--- config.mk ---
export PLATFORM = ihp-sg13g2
export DESIGN_NAME = pe_stream_driver
export DESIGN_NICKNAME = d
export VERILOG_FILES = /design/src/rtl/pe_pkg.sv /design/src/rtl/pe_result_fifo.sv /design/src/rtl/pe_stream_driver.sv
export SDC_FILE = /design/constraint.sdc
export NUM_CORES = 1
export LEC_CHECK = 0
export ABC_AREA = 1
export BUFFER_PORTS_ARGS = -buffer_cell sg13g2_buf_4
export CORE_ASPECT_RATIO = 0.5
export CORE_MARGIN = 20
export CORE_UTILIZATION = 35
export CTS_CLUSTER_SIZE = 4
export DETAILED_ROUTE_END_ITERATION = 16
export GPL_ROUTABILITY_DRIVEN = 0
export HOLD_SLACK_MARGIN = 0.02
export SYNTH_ARGS = -nofsm -noshare
export SYNTH_HDL_FRONTEND = slang
export SYNTH_HIERARCHICAL = 1
export SYNTH_SLANG_ARGS = --single-unit
--- constraint.sdc ---
create_clock -name clk -period 1.8 [get_ports clk]
set_input_delay 0.18 -clock clk [delete_from_list [all_inputs] [get_ports clk]]
set_output_delay 0.18 -clock clk [all_outputs]
set_load 0.05 [all_outputs]
--- src/rtl/pe_pkg.sv ---
// -----------------------------------------------------------------------------
// pe_pkg
// Shared definitions for the PE stream driver and its result FIFO:
//   - default datapath widths for the PE interface
//   - command opcode encodings carried on cmd_op
//   - driver state enum (whether a weight has ever been loaded)
// -----------------------------------------------------------------------------
package pe_pkg;

  localparam int DEF_DATA_W = 8;
  localparam int DEF_PSUM_W = 32;

  localparam logic OP_LOAD = 1'b0;
  localparam logic OP_MAC  = 1'b1;

  typedef enum logic {
    UNLOADED = 1'b0,
    LOADED   = 1'b1
  } drv_state_e;

endpackage : pe_pkg

--- src/rtl/pe_result_fifo.sv ---
// -----------------------------------------------------------------------------
// pe_result_fifo
// Synchronous FIFO holding captured MAC results until the consumer takes them.
// The head entry is presented combinationally and reads as zero while empty.
//
// Ports:
//   clk, rst_n   clock, asynchronous active-low reset (empties the FIFO)
//   push         write push_data this edge (ignored when full and not popping)
//   push_data    entry to write
//   pop          remove head this edge (ignored when empty)
//   head_data    current head entry, zero when empty
//   full, empty  occupancy flags
//   count        number of stored entries (0..DEPTH)
// -----------------------------------------------------------------------------
module pe_result_fifo #(
  parameter int WIDTH = 32,
  parameter int DEPTH = 4
) (
  input  logic                     clk,
  input  logic                     rst_n,
  input  logic                     push,
  input  logic [WIDTH-1:0]         push_data,
  input  logic                     pop,
  output logic [WIDTH-1:0]         head_data,
  output logic                     full,
  output logic                     empty,
  output logic [$clog2(DEPTH):0]   count
);

  localparam int AW = $clog2(DEPTH);
  localparam int CW = AW + 1;

  logic [WIDTH-1:0] r_mem [DEPTH];
  logic [AW-1:0]    r_wr_ptr;
  logic [AW-1:0]    r_rd_ptr;
  logic [CW-1:0]    r_count;

  logic w_do_push;
  logic w_do_pop;

  assign empty     = (r_count == '0);
  assign full      = (r_count == CW'(DEPTH));
  assign count     = r_count;
  assign w_do_pop  = pop && !empty;
  // A full FIFO may still accept a write when the head leaves on the same edge.
  assign w_do_push = push && (!full || w_do_pop);

  // NOTE: the storage array has no reset; empty/head gating makes stale
  // contents unobservable, so resetting it would only add reset fan-out.
  always_ff @(posedge clk) begin
    if (w_do_push) begin
      r_mem[r_wr_ptr] <= push_data;
    end
  end

  // NOTE: state registers use non-blocking assignments so every flop samples
  // the pre-edge values regardless of statement order.
  always_ff @(posedge clk or negedge rst_n) begin
    if (!rst_n) begin
      r_wr_ptr <= '0;
      r_rd_ptr <= '0;
      r_count  <= '0;
    end else begin
      // Pointer width equals log2(DEPTH), so increments wrap modulo DEPTH.
      if (w_do_push) r_wr_ptr <= r_wr_ptr + 1'b1;
      if (w_do_pop)  r_rd_ptr <= r_rd_ptr + 1'b1;
      case ({w_do_push, w_do_pop})
        2'b10:   r_count <= r_count + 1'b1;
        2'b01:   r_count <= r_count - 1'b1;
        default: r_count <= r_count;
      endcase
    end
  end

  assign head_data = empty ? '0 : r_mem[r_rd_ptr];

endmodule : pe_result_fifo

--- src/rtl/pe_stream_driver.sv ---
// -----------------------------------------------------------------------------
// pe_stream_driver
// Drives LOAD / MAC commands into one weight-stationary PE, one per cycle, and
// returns MAC results in command order through a result FIFO.
//
// Ports:
//   clk, rst_n               clock, asynchronous active-low reset
//   cmd_valid/cmd_ready      command handshake
//   cmd_op                   OP_LOAD (weight) or OP_MAC (activation + psum)
//   cmd_data, cmd_psum       weight/activation and partial sum
//   en_store, pe_in, psum_in registered drive into the PE
//   psum_out                 PE result, valid PE_LAT cycles after the PE samples
//   res_valid/res_ready      result handshake, res_data is the FIFO head
//   err_no_weight            sticky: a MAC was accepted before any LOAD
// -----------------------------------------------------------------------------
module pe_stream_driver
  import pe_pkg::*;
#(
  parameter int DATA_W     = DEF_DATA_W,
  parameter int PSUM_W     = DEF_PSUM_W,
  parameter int PE_LAT     = 1,
  parameter int FIFO_DEPTH = 4
) (
  input  logic              clk,
  input  logic              rst_n,
  input  logic              cmd_valid,
  output logic              cmd_ready,
  input  logic              cmd_op,
  input  logic [DATA_W-1:0] cmd_data,
  input  logic [PSUM_W-1:0] cmd_psum,
  output logic              en_store,
  output logic [DATA_W-1:0] pe_in,
  output logic [PSUM_W-1:0] psum_in,
  input  logic [PSUM_W-1:0] psum_out,
  output logic              res_valid,
  input  logic              res_ready,
  output logic [PSUM_W-1:0] res_data,
  output logic              err_no_weight
);

  localparam int TAG_N = PE_LAT + 1;
  localparam int IW    = $clog2(TAG_N + 1);
  localparam int CW    = $clog2(FIFO_DEPTH) + 1;

  drv_state_e        r_state;
  drv_state_e        w_state_next;
  logic              w_err_set;
  logic              r_err;

  logic              r_en_store;
  logic [DATA_W-1:0] r_pe_in;
  logic [PSUM_W-1:0] r_psum_in;

  // One tag per cycle between MAC acceptance and psum_out being valid.
  logic [TAG_N-1:0]  r_tag;
  logic [IW-1:0]     w_inflight;

  logic              w_accept;
  logic              w_mac_acc;
  logic              w_load_acc;
  logic              w_capture;
  logic              w_pop;
  logic              w_fifo_full;
  logic              w_fifo_empty;
  logic [CW-1:0]     w_fifo_count;

  assign w_accept   = cmd_valid && cmd_ready;
  assign w_mac_acc  = w_accept && (cmd_op == OP_MAC);
  assign w_load_acc = w_accept && (cmd_op == OP_LOAD);
  assign w_capture  = r_tag[PE_LAT];

  // NOTE: every always_comb output gets a default before any branch so no
  // path leaves it unassigned and no latch is inferred.
  always_comb begin
    w_inflight = '0;
    for (int i = 0; i < TAG_N; i++) begin
      w_inflight = w_inflight + IW'(r_tag[i]);
    end
  end

  // Counting in-flight MACs as already occupying a slot means a captured
  // result always finds room, so psum_out never needs a stall path.
  // full already implies the sum check fails; it just makes that explicit.
  assign cmd_ready = !w_fifo_full &&
                     ((int'(w_fifo_count) + int'(w_inflight)) < FIFO_DEPTH);

  // ---------------------------------------------------------------- FSM
  always_ff @(posedge clk or negedge rst_n) begin
    if (!rst_n) begin
      r_state <= UNLOADED;
      r_err   <= 1'b0;
    end else begin
      r_state <= w_state_next;
      r_err   <= r_err | w_err_set;
    end
  end

  always_comb begin
    w_state_next = r_state;
    w_err_set    = 1'b0;
    case (r_state)
      UNLOADED: begin
        if (w_load_acc) w_state_next = LOADED;
        // The MAC is still issued; the flag only records the misuse.
        if (w_mac_acc)  w_err_set    = 1'b1;
      end
      LOADED:  w_state_next = LOADED;
      default: w_state_next = UNLOADED;
    endcase
  end

  // ------------------------------------------------ PE drive and tag pipe
  // Idle cycles drive an all-zero NOP so the PE never sees stale operands.
  always_ff @(posedge clk or negedge rst_n) begin
    if (!rst_n) begin
      r_en_store <= 1'b0;
      r_pe_in    <= '0;
      r_psum_in  <= '0;
      r_tag      <= '0;
    end else begin
      r_en_store <= w_load_acc;
      r_pe_in    <= w_accept  ? cmd_data : '0;
      r_psum_in  <= w_mac_acc ? cmd_psum : '0;
      r_tag[0]   <= w_mac_acc;
      for (int i = 1; i < TAG_N; i++) begin
        r_tag[i] <= r_tag[i-1];
      end
    end
  end

  // ----------------------------------------------------------- results
  assign w_pop = res_valid && res_ready;

  pe_result_fifo #(
    .WIDTH (PSUM_W),
    .DEPTH (FIFO_DEPTH)
  ) u_fifo (
    .clk       (clk),
    .rst_n     (rst_n),
    .push      (w_capture),
    .push_data (psum_out),
    .pop       (w_pop),
    .head_data (res_data),
    .full      (w_fifo_full),
    .empty     (w_fifo_empty),
    .count     (w_fifo_count)
  );

  assign res_valid     = !w_fifo_empty;
  assign en_store      = r_en_store;
  assign pe_in         = r_pe_in;
  assign psum_in       = r_psum_in;
  assign err_no_weight = r_err;

endmodule : pe_stream_driver

---- Yosys cells after proc, flatten, opt, wreduce, memory -nomap -nowiden ----
Memory sizes are Yosys's and may differ from the RTL's.
Index checks and enable logic that the tools add are counted.
cells by class
  reduce and logical (&&, ||, !) cells .... 12
  equal/unequal tests ..................... 3
  $lt $le $gt $ge ......................... 1
  add/sub/neg operators ................... 6
  multiplexer cells ....................... 10
  bitwise logic cells ..................... 3
operators by type and width
  cell                                                                          number
  32-bit 2-to-1 mux                                                             2
  8-bit 2-to-1 mux                                                              1
  1-bit logical AND                                                             7
  3-bit case mux with 2 select lines                                            1
  1-bit 2-to-1 mux                                                              5
  2-bit by 1-bit adder with 2-bit output, second input constant                 2
  3-bit by 2-bit adder with 4-bit output                                        1
  4-bit by 3-bit less-than comparator with 1-bit output, second input constant  1
  3-bit by 1-bit adder with 3-bit output, second input constant                 1
  3-bit == test, second input constant                                          1
  3-bit logical NOT                                                             1
  3-bit by 1-bit subtractor with 3-bit output, second input constant            1
  1-bit by 1-bit adder with 2-bit output                                        1
  2-bit by 1-bit == test with 1-bit output, second input constant               1
  2-bit == test, second input constant                                          1
  1-bit logical NOT                                                             2
  1-bit inverter                                                                2
  1-bit case mux with 2 select lines                                            1
  2-bit nonzero test                                                            1
  1-bit logical OR                                                              1
  1-bit OR                                                                      1
word-level totals
  output and inout bits ................... 76
  logic and storage cells ................. 45
  input port bits ......................... 77
  memory bits (writable) .................. 128
  flip-flop bits (word level) ............. 52
  memories ................................ 1
memory list
  memory        depth  width  rd ports  clocked after Yosys merged registers in  write ports  RTL line              RTL
  u_fifo.r_mem  4      32     1         0                                        1            pe_result_fifo.sv:33  logic [WIDTH-1:0] r_mem [DEPTH];

---- Logic depth before layout (Yosys ltp) ----
Gate-level depths: netlist (run 1).
  depth in word-level cells ............... 9
  depth in mapped cells ................... 14
  gate-level depth less buffers ........... 9

---- Hierarchy ----
The synthesis (run 1) kept the hierarchy.
by module, submodules not included
  module            seq. area each (µm²)  area each (µm²)  times used  cells each
  pe_result_fifo    6613.5                12332.5          1           743
  pe_stream_driver  2204.5                3265.9           1           142

---- Worst setup path before layout (run 1) ----
Ideal clock, no wire load.
  kind .................................... register -> register
  start point ............................. reg u_fifo.r_count[0], in the netlist u_fifo/count[0]
  end point ............................... mem u_fifo.r_mem[2][10]
  clock period less this slack ............ 1.401 ns
  library setup time ...................... 0.126 ns
  path buffers ............................ 5
  stages on the path, launching flop included .. 15
  data arrival time ....................... 1.275 ns
  slack ................................... 0.399 ns
  data required time ...................... 1.674 ns
  path through ............................ dfrbpq_1 -> nor3_1 -> buf_2 -> buf_1 -> nor2b_1 -> inv_1 -> nand3_1 -> nand2_2 -> inv_4 -> nand3_1 -> buf_4 -> buf_16 -> buf_16 -> nand2_2 -> o21ai_1
on the way
  cells in the longest elaborated chain, start to end .. 8
  elaborated cells on any way between the ends .. 10
  classes of those cells .................. eq/ne (1); mux (2); reduce/logical (7)
RTL lines
  item                                    RTL line                 RTL
  from (decl)                             pe_result_fifo.sv:36     logic [CW-1:0] r_count;
  from (signal assigned)                  pe_result_fifo.sv:68     2'b10: r_count <= r_count + 1'b1;
  from (signal assigned)                  pe_result_fifo.sv:69     2'b01: r_count <= r_count - 1'b1;
  from (signal assigned)                  pe_result_fifo.sv:70     default: r_count <= r_count;
  3-bit logical NOT                       pe_result_fifo.sv:41     assign empty = (r_count == '0);
  net w_fifo_empty                        pe_stream_driver.sv:64   logic w_fifo_empty;
  1-bit logical NOT                       pe_stream_driver.sv:149  assign res_valid = !w_fifo_empty;
  1-bit logical AND                       pe_stream_driver.sv:132  assign w_pop = res_valid && res_ready;
  net w_pop                               pe_stream_driver.sv:62   logic w_pop;
  1-bit logical AND                       pe_result_fifo.sv:44     assign w_do_pop = pop && !empty;
  1-bit logical OR                        pe_result_fifo.sv:46     assign w_do_push = push && (!full || w_do_pop);
  1-bit logical AND                       pe_result_fifo.sv:46
  1-bit 2-to-1 mux                        pe_result_fifo.sv:51     if (w_do_push) begin
  1-bit 2-to-1 mux (not written as such)  pe_result_fifo.sv:52     r_mem[r_wr_ptr] <= push_data;
  to (decl)                               pe_result_fifo.sv:33
The timed path passes the listed nets, and every way through them passes these cells.

---- Worst setup path after layout (run 1) ----
  start point ............................. reg u_fifo.r_count[0], in the netlist u_fifo/count[0]
  end point ............................... out res_data[18]
on the way
  cells in the longest elaborated chain, start to end .. 2
RTL lines
  item               RTL line                RTL
  3-bit logical NOT  pe_result_fifo.sv:41
  net w_fifo_empty   pe_stream_driver.sv:64
  32-bit 2-to-1 mux  pe_result_fifo.sv:75    assign head_data = empty ? '0 : r_mem[r_rd_ptr];
  to (decl)          pe_stream_driver.sv:37  output logic [PSUM_W-1:0] res_data,
The timed path passes the listed nets, and every way through them passes these cells.

==> results list, run 1 <==
- The run finished, with violations left.
- The final reports fail on max-fanout violations.
- Vias in the first global route: 6916
- The die is 339 um wide.
- DR DRC count: 0
- Critical Path Slowest Stage Cell: dfrbpq_1
- Across the VDD grid, the largest voltage drop is 0.00869 V.
* CP required: 1.62 ns
- For hold timing, the worst endpoint is psum_in[31].
- Endpoint of the worst register-to-register path: u_fifo/r_mem[3][15]
- Number of buffers added by the clock tree synthesis step: 49
- The worst path uses 91.6% of the clock period.
* Taps Inserted: 0
- After clock tree synthesis, the clock-pin slew on the worst setup and hold paths is 0.02 ns.
* Root Driver: buf_16
- Summing the areas of all and, or, nand and nor instances in the mapped netlist gives 18.4% of the synthesized area.
- Number of diodes added for antenna fixing: 0
- Maximum level of the CTS H-tree: 5
- Capturing element type of the critical path: output pin
* DRT Pass-1 Iters: 4
* Total congestion overflow: 0
- Wirelength per Cell: 23.2 um
- Register bit total from synthesis: 180
- Headroom to the max-slew limit came out at 90.4%.
* Gate count after technology mapping: 885
* Antenna violations before repair: 0
- Number of cells after detailed placement: 1206
* Total leakage power: 1540 nW
- Main combinational cell family by area after synthesis: simple AND/OR/NAND/NOR gates
- Walking the worst path, the cells encountered are nor3_2, buf_4, buf_1, buf_2, buf_2, a21oi_1, buf_4.
- Post-CTS setup repair buffer count: 0
- Die ar.: 64100 um2
- The count of nets left with antenna violations once routing finished came out at 0.
- Setup tns final: 0 ns
- Worst Path Arrival: 1.47 ns
* Number of unique standard cell types used by synthesis: 27
- In this run the cell area of the synthesized design comes to 15600 um2.
- The number of pins with negative max-slew slack in the final report was 0.
- Setup repair after global routing left no endpoint under its margin.
- Post-DP HPWL: 23.1 mm
- Multiplexer fraction of the synthesized cell area: 0%
- Placeable core region: 42800 um2
* Type of the tightest min-delay check: in -> reg
- Launch instance of the worst register-to-register path: u_fifo/count[0]
- In this run the worst path has a maximum fanout of 8.
* Mean cell area of the mapped netlist: 17.6 um2
- Depth of the worst hold-timing path: 3
- For this block, the initial DRC count from the detailed router was 343.
- In the final layout, the share of cells above drive strength 1 is 23.6%.
- Number of failing hold endpoints at the final stage: 0
* Area growth from synthesis to layout: 33.0%
* Slowest cell delay on critical path: 0.24 ns
- Setup violations remaining at the end of the flow were counted as 0.
- Entering global routing, the biggest net connects 17 pins.
* Clock latency on the worst-skew pair: 0.29 ns
* Via density: 5.18
- Aggregate global-route resource usage: 6.03%
- Post-synth top flop: dfrbpq_1
- STA classifies the critical path startpoint as a flip-flop.
- TritonCTS built the clock tree.
- Min-Delay Startpoint: cmd_psum[31]
- No sink is reached through more buffers than the 3 on the longest clock path.
- Tightest Pin Transition: 0.242 ns
- Summing the areas of all xor and xnor instances in the mapped netlist gives 0.372% of the synthesized area.
* Wire length reported by the detailed router: 29.5 mm
- Buffering stage count on the worst path with inverters included: 5
- Max-fanout violation count: 1
- Worst Reg2Reg Path Length in Cells: 12
- For this design the top-level I/O count stands at 153.
- Port buffering added 152 buffers.
- Max-cap viol count: 0
- Register-to-register setup slack: 0.29 ns
- The initialized floorplan defines 38 standard-cell rows.
- Counting every sink on the clock net gives 180.
* Highest achievable clock rate: 0.607 GHz
- Vias: 6589
- For the final database, setup skew stands at 0.00820 ns.
- The Yosys step of the flow raised 4 warnings.
* Initial Utilization: 36.4%
- PD cells: 913 nW/um2
- The smallest clock period supported by the final layout is computed as 1.65 ns.
- The critical path is of the reg -> out type.
* Seq/Total Area, Yosys: 56.5%
- Wire length of the first global-routing pass: 46.5 mm
- Post-Layout Cell Count: 1272
- Die H: 189 um
* Post-synthesis compound-gate area fraction: 13.4%
* Kind of cell adding the most delay to the critical path: buffers and inverters
* NumNets Final: 1339
[kinds of logic (layout without fill, tap and decap cells)]
logic type                count (synthesis)  in the layout
and+or+nand+nor                         299            299
AOI/OAI and AO/OA                       229            229
DFF                                     180            180
buffers and inverters                   172            432
xor gates and xnor gates                  4              4
other                                     1            128
[sequential cells by signal, indices dropped and copies added (netlist names)]
name	flops
r_tag	2
u_fifo/count	3
u_fifo/r_wr_ptr	2
pe_in	8
u_fifo/r_mem	128
psum_in	32
err_no_weight	1
r_state	1
u_fifo/r_rd_ptr	2
en_store	1
[worst reg2reg max path: cells and delay by family (launching register included)]
family | cells | stage delay [ns]
AND/OR/NAND/NOR | 6 | 0.53
flip-flops | 1 | 0.24
buffers and inverters | 5 | 0.57
AO/OA/AOI/OAI | 1 | 0.05
[how the worst max path moves through the flow]
stage / from / to / slack, ns / depth (start not counted)
global placement: u_fifo/count[0] / res_data[16] / 0.28 / 7
global route: u_fifo/r_rd_ptr[0] / res_data[30] / 0.009 / 7
floorplan: u_fifo/count[0] / u_fifo/r_mem[2][10] / 0.40 / 14
detailed placement: u_fifo/count[0] / res_data[18] / 0.20 / 7
finish: u_fifo/count[0] / res_data[18] / 0.15 / 7
CTS: u_fifo/count[0] / res_data[18] / 0.05 / 7
[final cells by class]
cell class	instances	area, um2
Clock inverter	12	65.3
Inverter	111	611
Sequential cell	180	8820
Tie cell	128	929
Timing Repair Buffer	260	3080
Fill cell	2450	22100
Multi-Input combinational cell	532	5020
Clock buffer	49	2220
[synthesized netlist by cell type (2+ instances only)]
cell      count  area (um2)
dfrbpq_1    180        8820
o21ai_1     164        1490
inv_1       109         593
nand2_1      96         697
a21oi_1      64         581
nand2b_1     64         581
nand2_2      43         468
nand3_1      39         354
nor3_2       30         490
buf_8        22         519
buf_1        21         152
nor2b_2       9         114
buf_16        8         363
buf_2         6        54.4
nor2_2        5        54.4
nor3_1        5        45.4
buf_4         4        58.1
nor2b_1       4        36.3
xnor2_1       3        43.5
nor2_1        2        14.5
[power by group]
group / switching (mW) / internal, mW / total, mW
clock: 1.52 / 3.96 / 5.48
combinational: 3.39 / 2.11 / 5.49
sequential: 0.518 / 7.44 / 7.96
total: 5.42 / 13.5 / 18.9
[per-layer routing]
| layer | wire, um | part of all wire, % | global-route usage, % | vias to the layer above |
|---|---|---|---|---|
| Metal1 | - | - | - | 3624 |
| Metal2 | 18100 | 61 | 16.6 | 2889 |
| Metal3 | 11000 | 37 | 8.47 | 76 |
| Metal4 | 327 | 1.1 | 0 | 0 |
| Metal5 | 0 | 0 | 0 | - |
[repair_timing]
item	4_1_cts	5_1_grt
gates resized for setup	3	2
gates cloned	0	0
endpoints found under the setup margin	8	8
hold buffers	1	4
endpoints found under the hold margin	1	4
[cells in the final DEF (no fill, tap or decap), types with 5 or more instances in the layout]
cell           instances
nand3_1               39
buf_1                 95
o21ai_1              164
buf_16                49
nor2_2                 5
nor3_2                31
buf_2                  5
dlygate4sd3_1          5
tiehi                128
nor2b_2                9
nand2_1               96
nand2_2               43
inv_1                121
buf_4                154
a21oi_1               64
nand2b_1              64
dfrbpq_1             180
[stage by stage]
| step | total power, mW | area (um2) | utilization [%] | setup slack (ns) | hold slack [ns] |
|---|---|---|---|---|---|
| 3_3_place_gp | 13.4 | 18400 | 42.9 | 0.282 | 0.199 |
| 2_1_floorplan | 11.7 | 16500 | - | 0.399 | 0.193 |
| 3_5_place_dp | 13.5 | 18400 | 42.9 | 0.200 | 0.200 |
| 4_1_cts | 19.1 | 20700 | 48.3 | 0.0514 | 0.0271 |
| 6_report | 18.9 | 20700 | 48.4 | 0.151 | 0.0461 |
| 5_1_grt | 19.8 | 20700 | 48.4 | 0.00918 | 0.0211 |
No activity file was read; power rests on OpenSTA's default activity.
==> run 2, diff against run 1 <==
CORE_UTILIZATION = 50   (was 35)
PLACE_DENSITY = 0.74   (was not set)
clock period = 2.1 ns   (was 1.8 ns; I/O delays follow)
==> results list, run 2 (synthesis gave the netlist of run 1 again) <==
- The tree is rooted in a buf_8.
- PD cells: 726 nW/um2 (-20%)
- The count of port buffers added during placement came to 152 (unchanged).
- The count of max-cap constraint violations is 0 (unchanged).
* Fraction of final layout cells with drive strength greater than 1: 22.5% (-1.1 points)
- Max-fanout violation count: 1 (unchanged)
- Maximum clock insertion buffer count: 3 (unchanged)
- The die outline height is 165 um (-13%).
- The utilization after layout was 68.1% (+20 points).
- Post-Place Cell Area: 18300 um2 (-0.29%)
- The initial core utilization came to 51.7% (+15 points).
- The die area is 47800 um2 (-25%).
* Highest achievable clock rate: 0.523 GHz
* Number of failing hold endpoints at the final stage: 0 (unchanged)
- Number of cells after detailed placement: 1202 (-0.33%)
- Number of rows created at floorplan: 32 (-16%)
* Total leakage power: 772 nW (-50%)
- Die X: 290 um (-14%)
* Status: complete, but fails checks
- The combined global-route utilization of all metal layers was 8.54% (+2.5 points).
- Post-DP HPWL: 22.6 mm (-2.3%)
- Critical path start-end classification: reg -> out
- The post-cts hold buffer count came to 43 (+42).
- Taps Inserted: 0 (unchanged)
- DRT Pass-1 Iters: 4 (unchanged)
- Failing checks: max-fanout violations
- The worst-path maximum fanout was 8 (unchanged).
* Worst-case hold slack: 0.0729 ns (+0.0269 ns)
* Number of diodes added for antenna fixing: 0 (unchanged)
- Worst voltage drop across the vdd grid: 0.0217 V (+150%)
- Largest net degree at the start of global routing: 17 (unchanged)
- The count of vias placed by the detailed router came to 6902 (+4.8%).
- Largest register by flop count: u_fifo/r_mem
- The total I/O pin count came to 153 (unchanged).
- Number of buffers added by the clock tree synthesis step: 49 (unchanged)
- Sink count of the clock tree: 180 (unchanged)
- The required arrival time at the worst endpoint was 1.89 ns (+0.27 ns).
- Subtracting the final worst setup slack from the clock period gives 1.91 ns.
- Worst slew margin: 89.3% (-1.1 points)
* Finished Cell Area: 20600 um2 (-0.81%)
- Total Power: 14.9 mW (-21%)
- Portion of the clock cycle consumed by the worst path in the final layout: 91.1%
- Capturing element type of the critical path: output pin
- Post-CTS Resized: 0 (-3)
- NumNets Final: 1373 (+2.5%)
* Vias in the first global route: 7140 (+3.2%)
- The clock-pin slew reported for the worst setup and hold paths after clock tree synthesis came to 0.03 ns (about the same).
- Clock latency on the worst-skew pair: 0.37 ns (+0.08 ns)
- Type of the tightest min-delay check: in -> reg
- Post-Route Skew: 0.00866 ns (+0.000465 ns)
- Tightest Pin Transition: 0.268 ns (+0.0265 ns)
* DR DRC count: 0 (unchanged)
- Worst slack, placed: 0.536 ns (+0.336 ns)
- The average wire per standard cell came to 23.8 um (+2.6%).
* Area growth from synthesis to layout: 31.9%
- The wire length of the first global-routing pass was 48.3 mm (+3.9%).
- The number of flip-flops under the largest register name came to 128 (unchanged).
* Finish-stage setup viols: 0 (unchanged)
- The final global-route overflow total is 0 (unchanged).
* Setup tns final: 0 ns (unchanged)
- Crit path setup slack, layout: 0.187 ns (+0.0362 ns)
- Setup crit start kind: flip-flop
- The starting DRC count in detailed routing is 341 (-0.58%).
- Antenna violations before repair: 0 (unchanged)
- The number of pins with negative max-slew slack in the final report is 0 (unchanged).
* Post-Layout Cell Count: 1306 (+2.7%)
- The post-detailed-route via-to-cell ratio came to 5.28 (+2.0%).
- The overall routed net length came to 31.1 mm (+5.4%).
* Commonest cells after routing, fill and taps aside: 180 x dfrbpq_1, 164 x o21ai_1, 152 x buf_4
- The core outline area is 30200 um2 (-29%).
- The depth of the CTS H-tree is 5 (unchanged).
* Worst Path Arrival: 1.70 ns (+0.23 ns)
- The number of buffers inserted by post-CTS setup repair is 0 (unchanged).
- TritonCTS clock tree: built
* Setup repair after global routing missed its margin: no
- Post-route antenna net violation count: 0 (unchanged)
* Most common library cell in the layout ignoring fill and taps: dfrbpq_1
run 2: cell types whose count changed in the layout (fill, tap and decap cells not counted):
| cell | change |
|---|---|
| dlygate4sd3_1 | +38 |
| buf_2 | -2 |
| nor3_1 | +1 |
| nor3_2 | -1 |
| buf_4 | -2 |
| buf_8 | +32 |
| buf_1 | +1 |
| buf_16 | -33 |
run 2: path summary, 6_finish.rpt:
kind                                    startpoint                   to  slack (ns)  depth (start not counted)
worst min-delay path                   psum_out[9]   u_fifo/r_mem[2][9]        0.07                          3
worst max-delay path            u_fifo/r_rd_ptr[0]         res_data[18]        0.19                          8
worst min register to register            r_tag[0]             r_tag[1]        0.21                          0
worst max register to register     u_fifo/count[0]  u_fifo/r_mem[1][19]        0.50                         12
min in group asynchronous                    rst_n          psum_in[13]        0.40                          2
max in group asynchronous                    rst_n          psum_in[22]        1.13                          4
run 2: area by class of cell:
type                    instances  area, um2
multi-input cells             532       5010
flip-flops and latches        180       8820
inverters                     111        611
clock inverters                12       65.3
clock buffers                  49       1500
fillers                      1388       9620
repair buffers                294       3630
tie cells                     128        929
run 2: worst max-delay path, stage by stage (launching register included):
cell	delay, ns
dfrbpq_1	0.29
inv_2	0.14
buf_1	0.16
buf_1	0.18
buf_1	0.17
a21oi_1	0.10
o21ai_1	0.07
a21oi_1	0.09
buf_4	0.15
run 2: routing by layer:
layer / GRT usage (%) / wire [um] / up-vias
Metal3: 12.8 / 12600 / 109
Metal2: 22.6 / 17700 / 3093
Metal4: 0.0938 / 786 / 0
Metal5: 0 / 0 / -
Metal1: - / - / 3700
run 2: power breakdown:
group	switching [mW]	internal, mW
clock	1.11	2.28
combinational	2.90	1.82
sequential	0.475	6.37
total	4.48	10.5
==> run 3, diff against run 2 <==
ABC_AREA = 0   (was 1)
==> results list, run 3 <==
* Status: complete, but fails checks
- Failing checks: max-fanout violations
* Clock latency on the worst-skew pair: 0.37 ns (about the same)
* Worst Path Arrival: 1.59 ns (-0.11 ns)
- The slew at the pin closest to its max-slew limit came to 0.335 ns (+0.0665 ns).
- Launch instance of the worst register-to-register path: u_fifo/count[0]
- The number of pins with negative max-slew slack in the final report came to 0 (unchanged).
- Among all flip-flop cells after synthesis, the most frequent one is dfrbpq_1.
- Vias in the first global route: 5803 (-19%)
* Maximum level of the CTS H-tree: 5 (unchanged)
- Die X: 286 um (-1.4%)
- Top post-synthesis cells by area: dfrbpq_1 58%, mux2_1 15%, mux4_1 8.1%
* Number of failing hold endpoints at the final stage: 0 (unchanged)
- Gate count after technology mapping: 547 (-38%)
* Min-Delay Startpoint: psum_out[26]
- Buffering stage count on the worst path with inverters included: 5 (unchanged)
- Wire length of the first global-routing pass: 43.8 mm (-9.4%)
* Aggregate global-route resource usage: 8.17% (-0.36 points)
- Setup repair after global routing missed its margin: no
- Number of rows created at floorplan: 31 (-3.1%)
- Worst Hold Endpoint: u_fifo/r_mem[0][26]
* Endpoint of the worst register-to-register path: u_fifo/r_mem[1][26]
- The post-detailed-route via-to-cell ratio was 5.38 (+1.8%).
- Placeable core region: 28700 um2 (-4.8%)
- The total power divided by cell area was 764 nW/um2 (+5.2%).
- Setup crit start kind: flip-flop
- Highest achievable clock rate: 0.556 GHz (+6.3%)
- Depth of the worst hold-timing path: 2 (-1)
- CP required: 1.89 ns (about the same)
- Post-DP HPWL: 20.1 mm (-11%)
- Max-cap viol count: 0 (unchanged)
- The root buffer cell chosen for the clock tree is buf_8.
- The count of nets after finishing came to 1028 (-25%).
* Portion of the clock cycle consumed by the worst path in the final layout: 85.7% (-5.4 points)
* Finish-stage setup viols: 0 (unchanged)
- Setup tns final: 0 ns (unchanged)
- The count of unresolved DRC violations after routing is 0 (unchanged).
- Number of unique standard cell types used by synthesis: 36 (+33%)
- The path depth of the worst reg2reg path came to 8 (-4).
- Antenna violations before repair: 0 (unchanged)
* Register-to-register setup slack: 0.44 ns (-0.06 ns)
- The worst setup path is captured at an output pin.
- The starting DRC count in detailed routing came to 189 (-45%).
- The proportion of synthesized chip area in sequential cells is 58.4% (+1.9 points).
- The count of port buffers added during placement was 152 (unchanged).
- The final instance area is 20100 um2 (-2.4%).
* Cell with the most instances after synthesis: dfrbpq_1
- Die ar.: 46500 um2 (-2.6%)
- Largest net degree at the start of global routing: 17 (unchanged)
* Critical Path Slowest Stage Cell: dfrbpq_1
* Type of the tightest min-delay check: in -> reg
- Leaving out fill and tap cells, the most frequent cells in the layout are 180 x dfrbpq_1, 152 x buf_4, 128 x tiehi.
- Register bit total from synthesis: 180 (unchanged)
- Cell type contributing the most total cell area after synthesis: dfrbpq_1
- The number of flip-flops under the largest register name was 128 (unchanged).
- The CTS buffer count was 49 (unchanged).
* Taps Inserted: 0 (unchanged)
* Largest register by flop count: u_fifo/r_mem
- Minimum clock period: 1.80 ns (-0.113 ns)
* Initial Utilization: 52.5% (+0.85 points)
* Mapped cell area: 15100 um2 (-3.2%)
* YS warnings: 4 (unchanged)
- Die H: 163 um (-1.2%)
- Mean cell area of the mapped netlist: 27.6 um2 (+57%)
* Slowest cell delay on critical path: 0.22 ns (-0.07 ns)
- Sink count of the clock tree: 180 (unchanged)
- Max-fanout violation count: 1 (unchanged)
- The maximum clock skew at final layout came to 0.00931 ns (+0.000648 ns).
- I/O pin total: 153 (unchanged)
* Worst voltage drop across the vdd grid: 0.0173 V (-20%)
* Fraction of final layout cells with drive strength greater than 1: 25.1% (+2.6 points)
- Dominant cell type by count on the critical path: buf_1
* Post-route antenna net violation count: 0 (unchanged)
- Worst-path clk slew: 0.03 ns (about the same)
- The overall routed net length is 28.4 mm (-8.7%).
- CP Cell Sequence: nor3_1, buf_1, buf_1, buf_1, buf_1, nor2b_1, buf_4
- The average wire per standard cell is 29.5 um (+24%).
- Worst slew margin: 86.7% (-2.7 points)
* Share of the synthesized area in the top cell type: 58.4% (+1.9 points)
- Total leakage power: 734 nW (-5.0%)
- The instance area at placement is 17600 um2 (-3.8%).
* Number of diodes added for antenna fixing: 0 (unchanged)
- Critical path start-end classification: reg -> out
- Maximum fanout encountered on the critical timing path: 7 (-1)
- Total congestion overflow: 0 (unchanged)
- Vias: 5168 (-25%)
- TritonCTS clock tree: built
- The library cell used most frequently in the layout, excluding fill and tap cells, is dfrbpq_1.
* Most used standard cells in the synthesized netlist: 180 x dfrbpq_1, 126 x mux2_1, 36 x inv_1, 35 x nor2b_1, 32 x mux4_1
- Kind of cell adding the most delay to the critical path: buffers and inverters
- Maximum clock insertion buffer count: 3 (unchanged)
* DRT Pass-1 Iters: 4 (unchanged)
- Relative to the synthesized area, the layout overhead comes to 33.1%.
run 3: changes by cell type after synthesis, moves of 31 or more:
cell      change
nand2b_1     -62
nand2_2      -42
nand2_1      -93
nor2b_1      +31
inv_1        -73
mux4_1       +32
o21ai_1     -160
mux2_1      +126
nand3_1      -36
a21oi_1      -62
run 3: layer usage:
layer / wire length (um) / up-vias / track usage (%)
Metal3: 11500 / 42 / 12.2
Metal5: 0 / - / 0
Metal1: - / 2788 / -
Metal4: 205 / 0 / 0.132
Metal2: 16600 / 2338 / 21.5
run 3: power by group:
part | internal (mW) | switching (mW)
Clock | 2.28 | 1.10
Combinational | 2.57 | 2.39
Sequential | 6.50 | 0.504
run 3: metrics by stage:
| step | instances | util (%) | total power [mW] | hold slack, ns | setup slack [ns] |
|---|---|---|---|---|---|
| after floorplan | 674 | - | 10.7 | 0.192 | 0.573 |
| after global placement | 844 | 61.2 | 11.9 | 0.206 | 0.514 |
| after detailed placement | 844 | 61.2 | 11.9 | 0.205 | 0.435 |
| after CTS | 955 | 69.5 | 15.4 | 0.0213 | 0.245 |
| after global routing | 961 | 69.9 | 15.9 | 0.0201 | 0.123 |
| final | 961 | 69.9 | 15.3 | 0.0450 | 0.300 |
run 3: worst max path at each step:
| stage | start | end | slack (ns) | cells past startpoint |
|---|---|---|---|---|
| final | u_fifo/count[0] | res_data[16] | 0.30 | 7 |
| after global routing | u_fifo/count[1] | res_data[21] | 0.12 | 7 |
| after CTS | u_fifo/count[0] | res_data[16] | 0.25 | 7 |
| after detailed placement | u_fifo/count[1] | u_fifo/r_mem[1][24] | 0.44 | 8 |
| after global placement | u_fifo/count[1] | u_fifo/r_mem[1][19] | 0.51 | 8 |
| after floorplan | u_fifo/count[0] | u_fifo/r_mem[3][10] | 0.57 | 12 |
run 3: layout make-up:
class	count	area, um2
fill	1163	8660
tie	128	929
clock inverter	12	65.3
clock buffer	49	1500
multi-input combinational	287	5000
sequential	180	8820
timing repair buffer	269	3570
inverter	36	196
run 3: kinds of logic after synthesis:
logic type	synth area share, %
muxes	23.5
other	0.0481
xor gates and xnor gates	0.481
buffers and inverters	8.38
and+or+nand+nor	8.47
DFF	58.4
AOI/OAI and AO/OA	0.709
run 3: worst register-to-register path, stage delays in order, from the launching register on:
cell and delay (ns):
dfrbpq_1 0.23, nor3_1 0.07, buf_1 0.12, nor2b_1 0.19
nor2b_2 0.09, a21oi_2 0.11, nor2b_2 0.22, buf_1 0.29
mux2_1 0.22
run 3: what timing repair did:
item,in CTS,in global routing
setup buffers,0,0
gates resized for setup,0,0
endpoints found under the hold margin,55,9
hold buffers,50,6
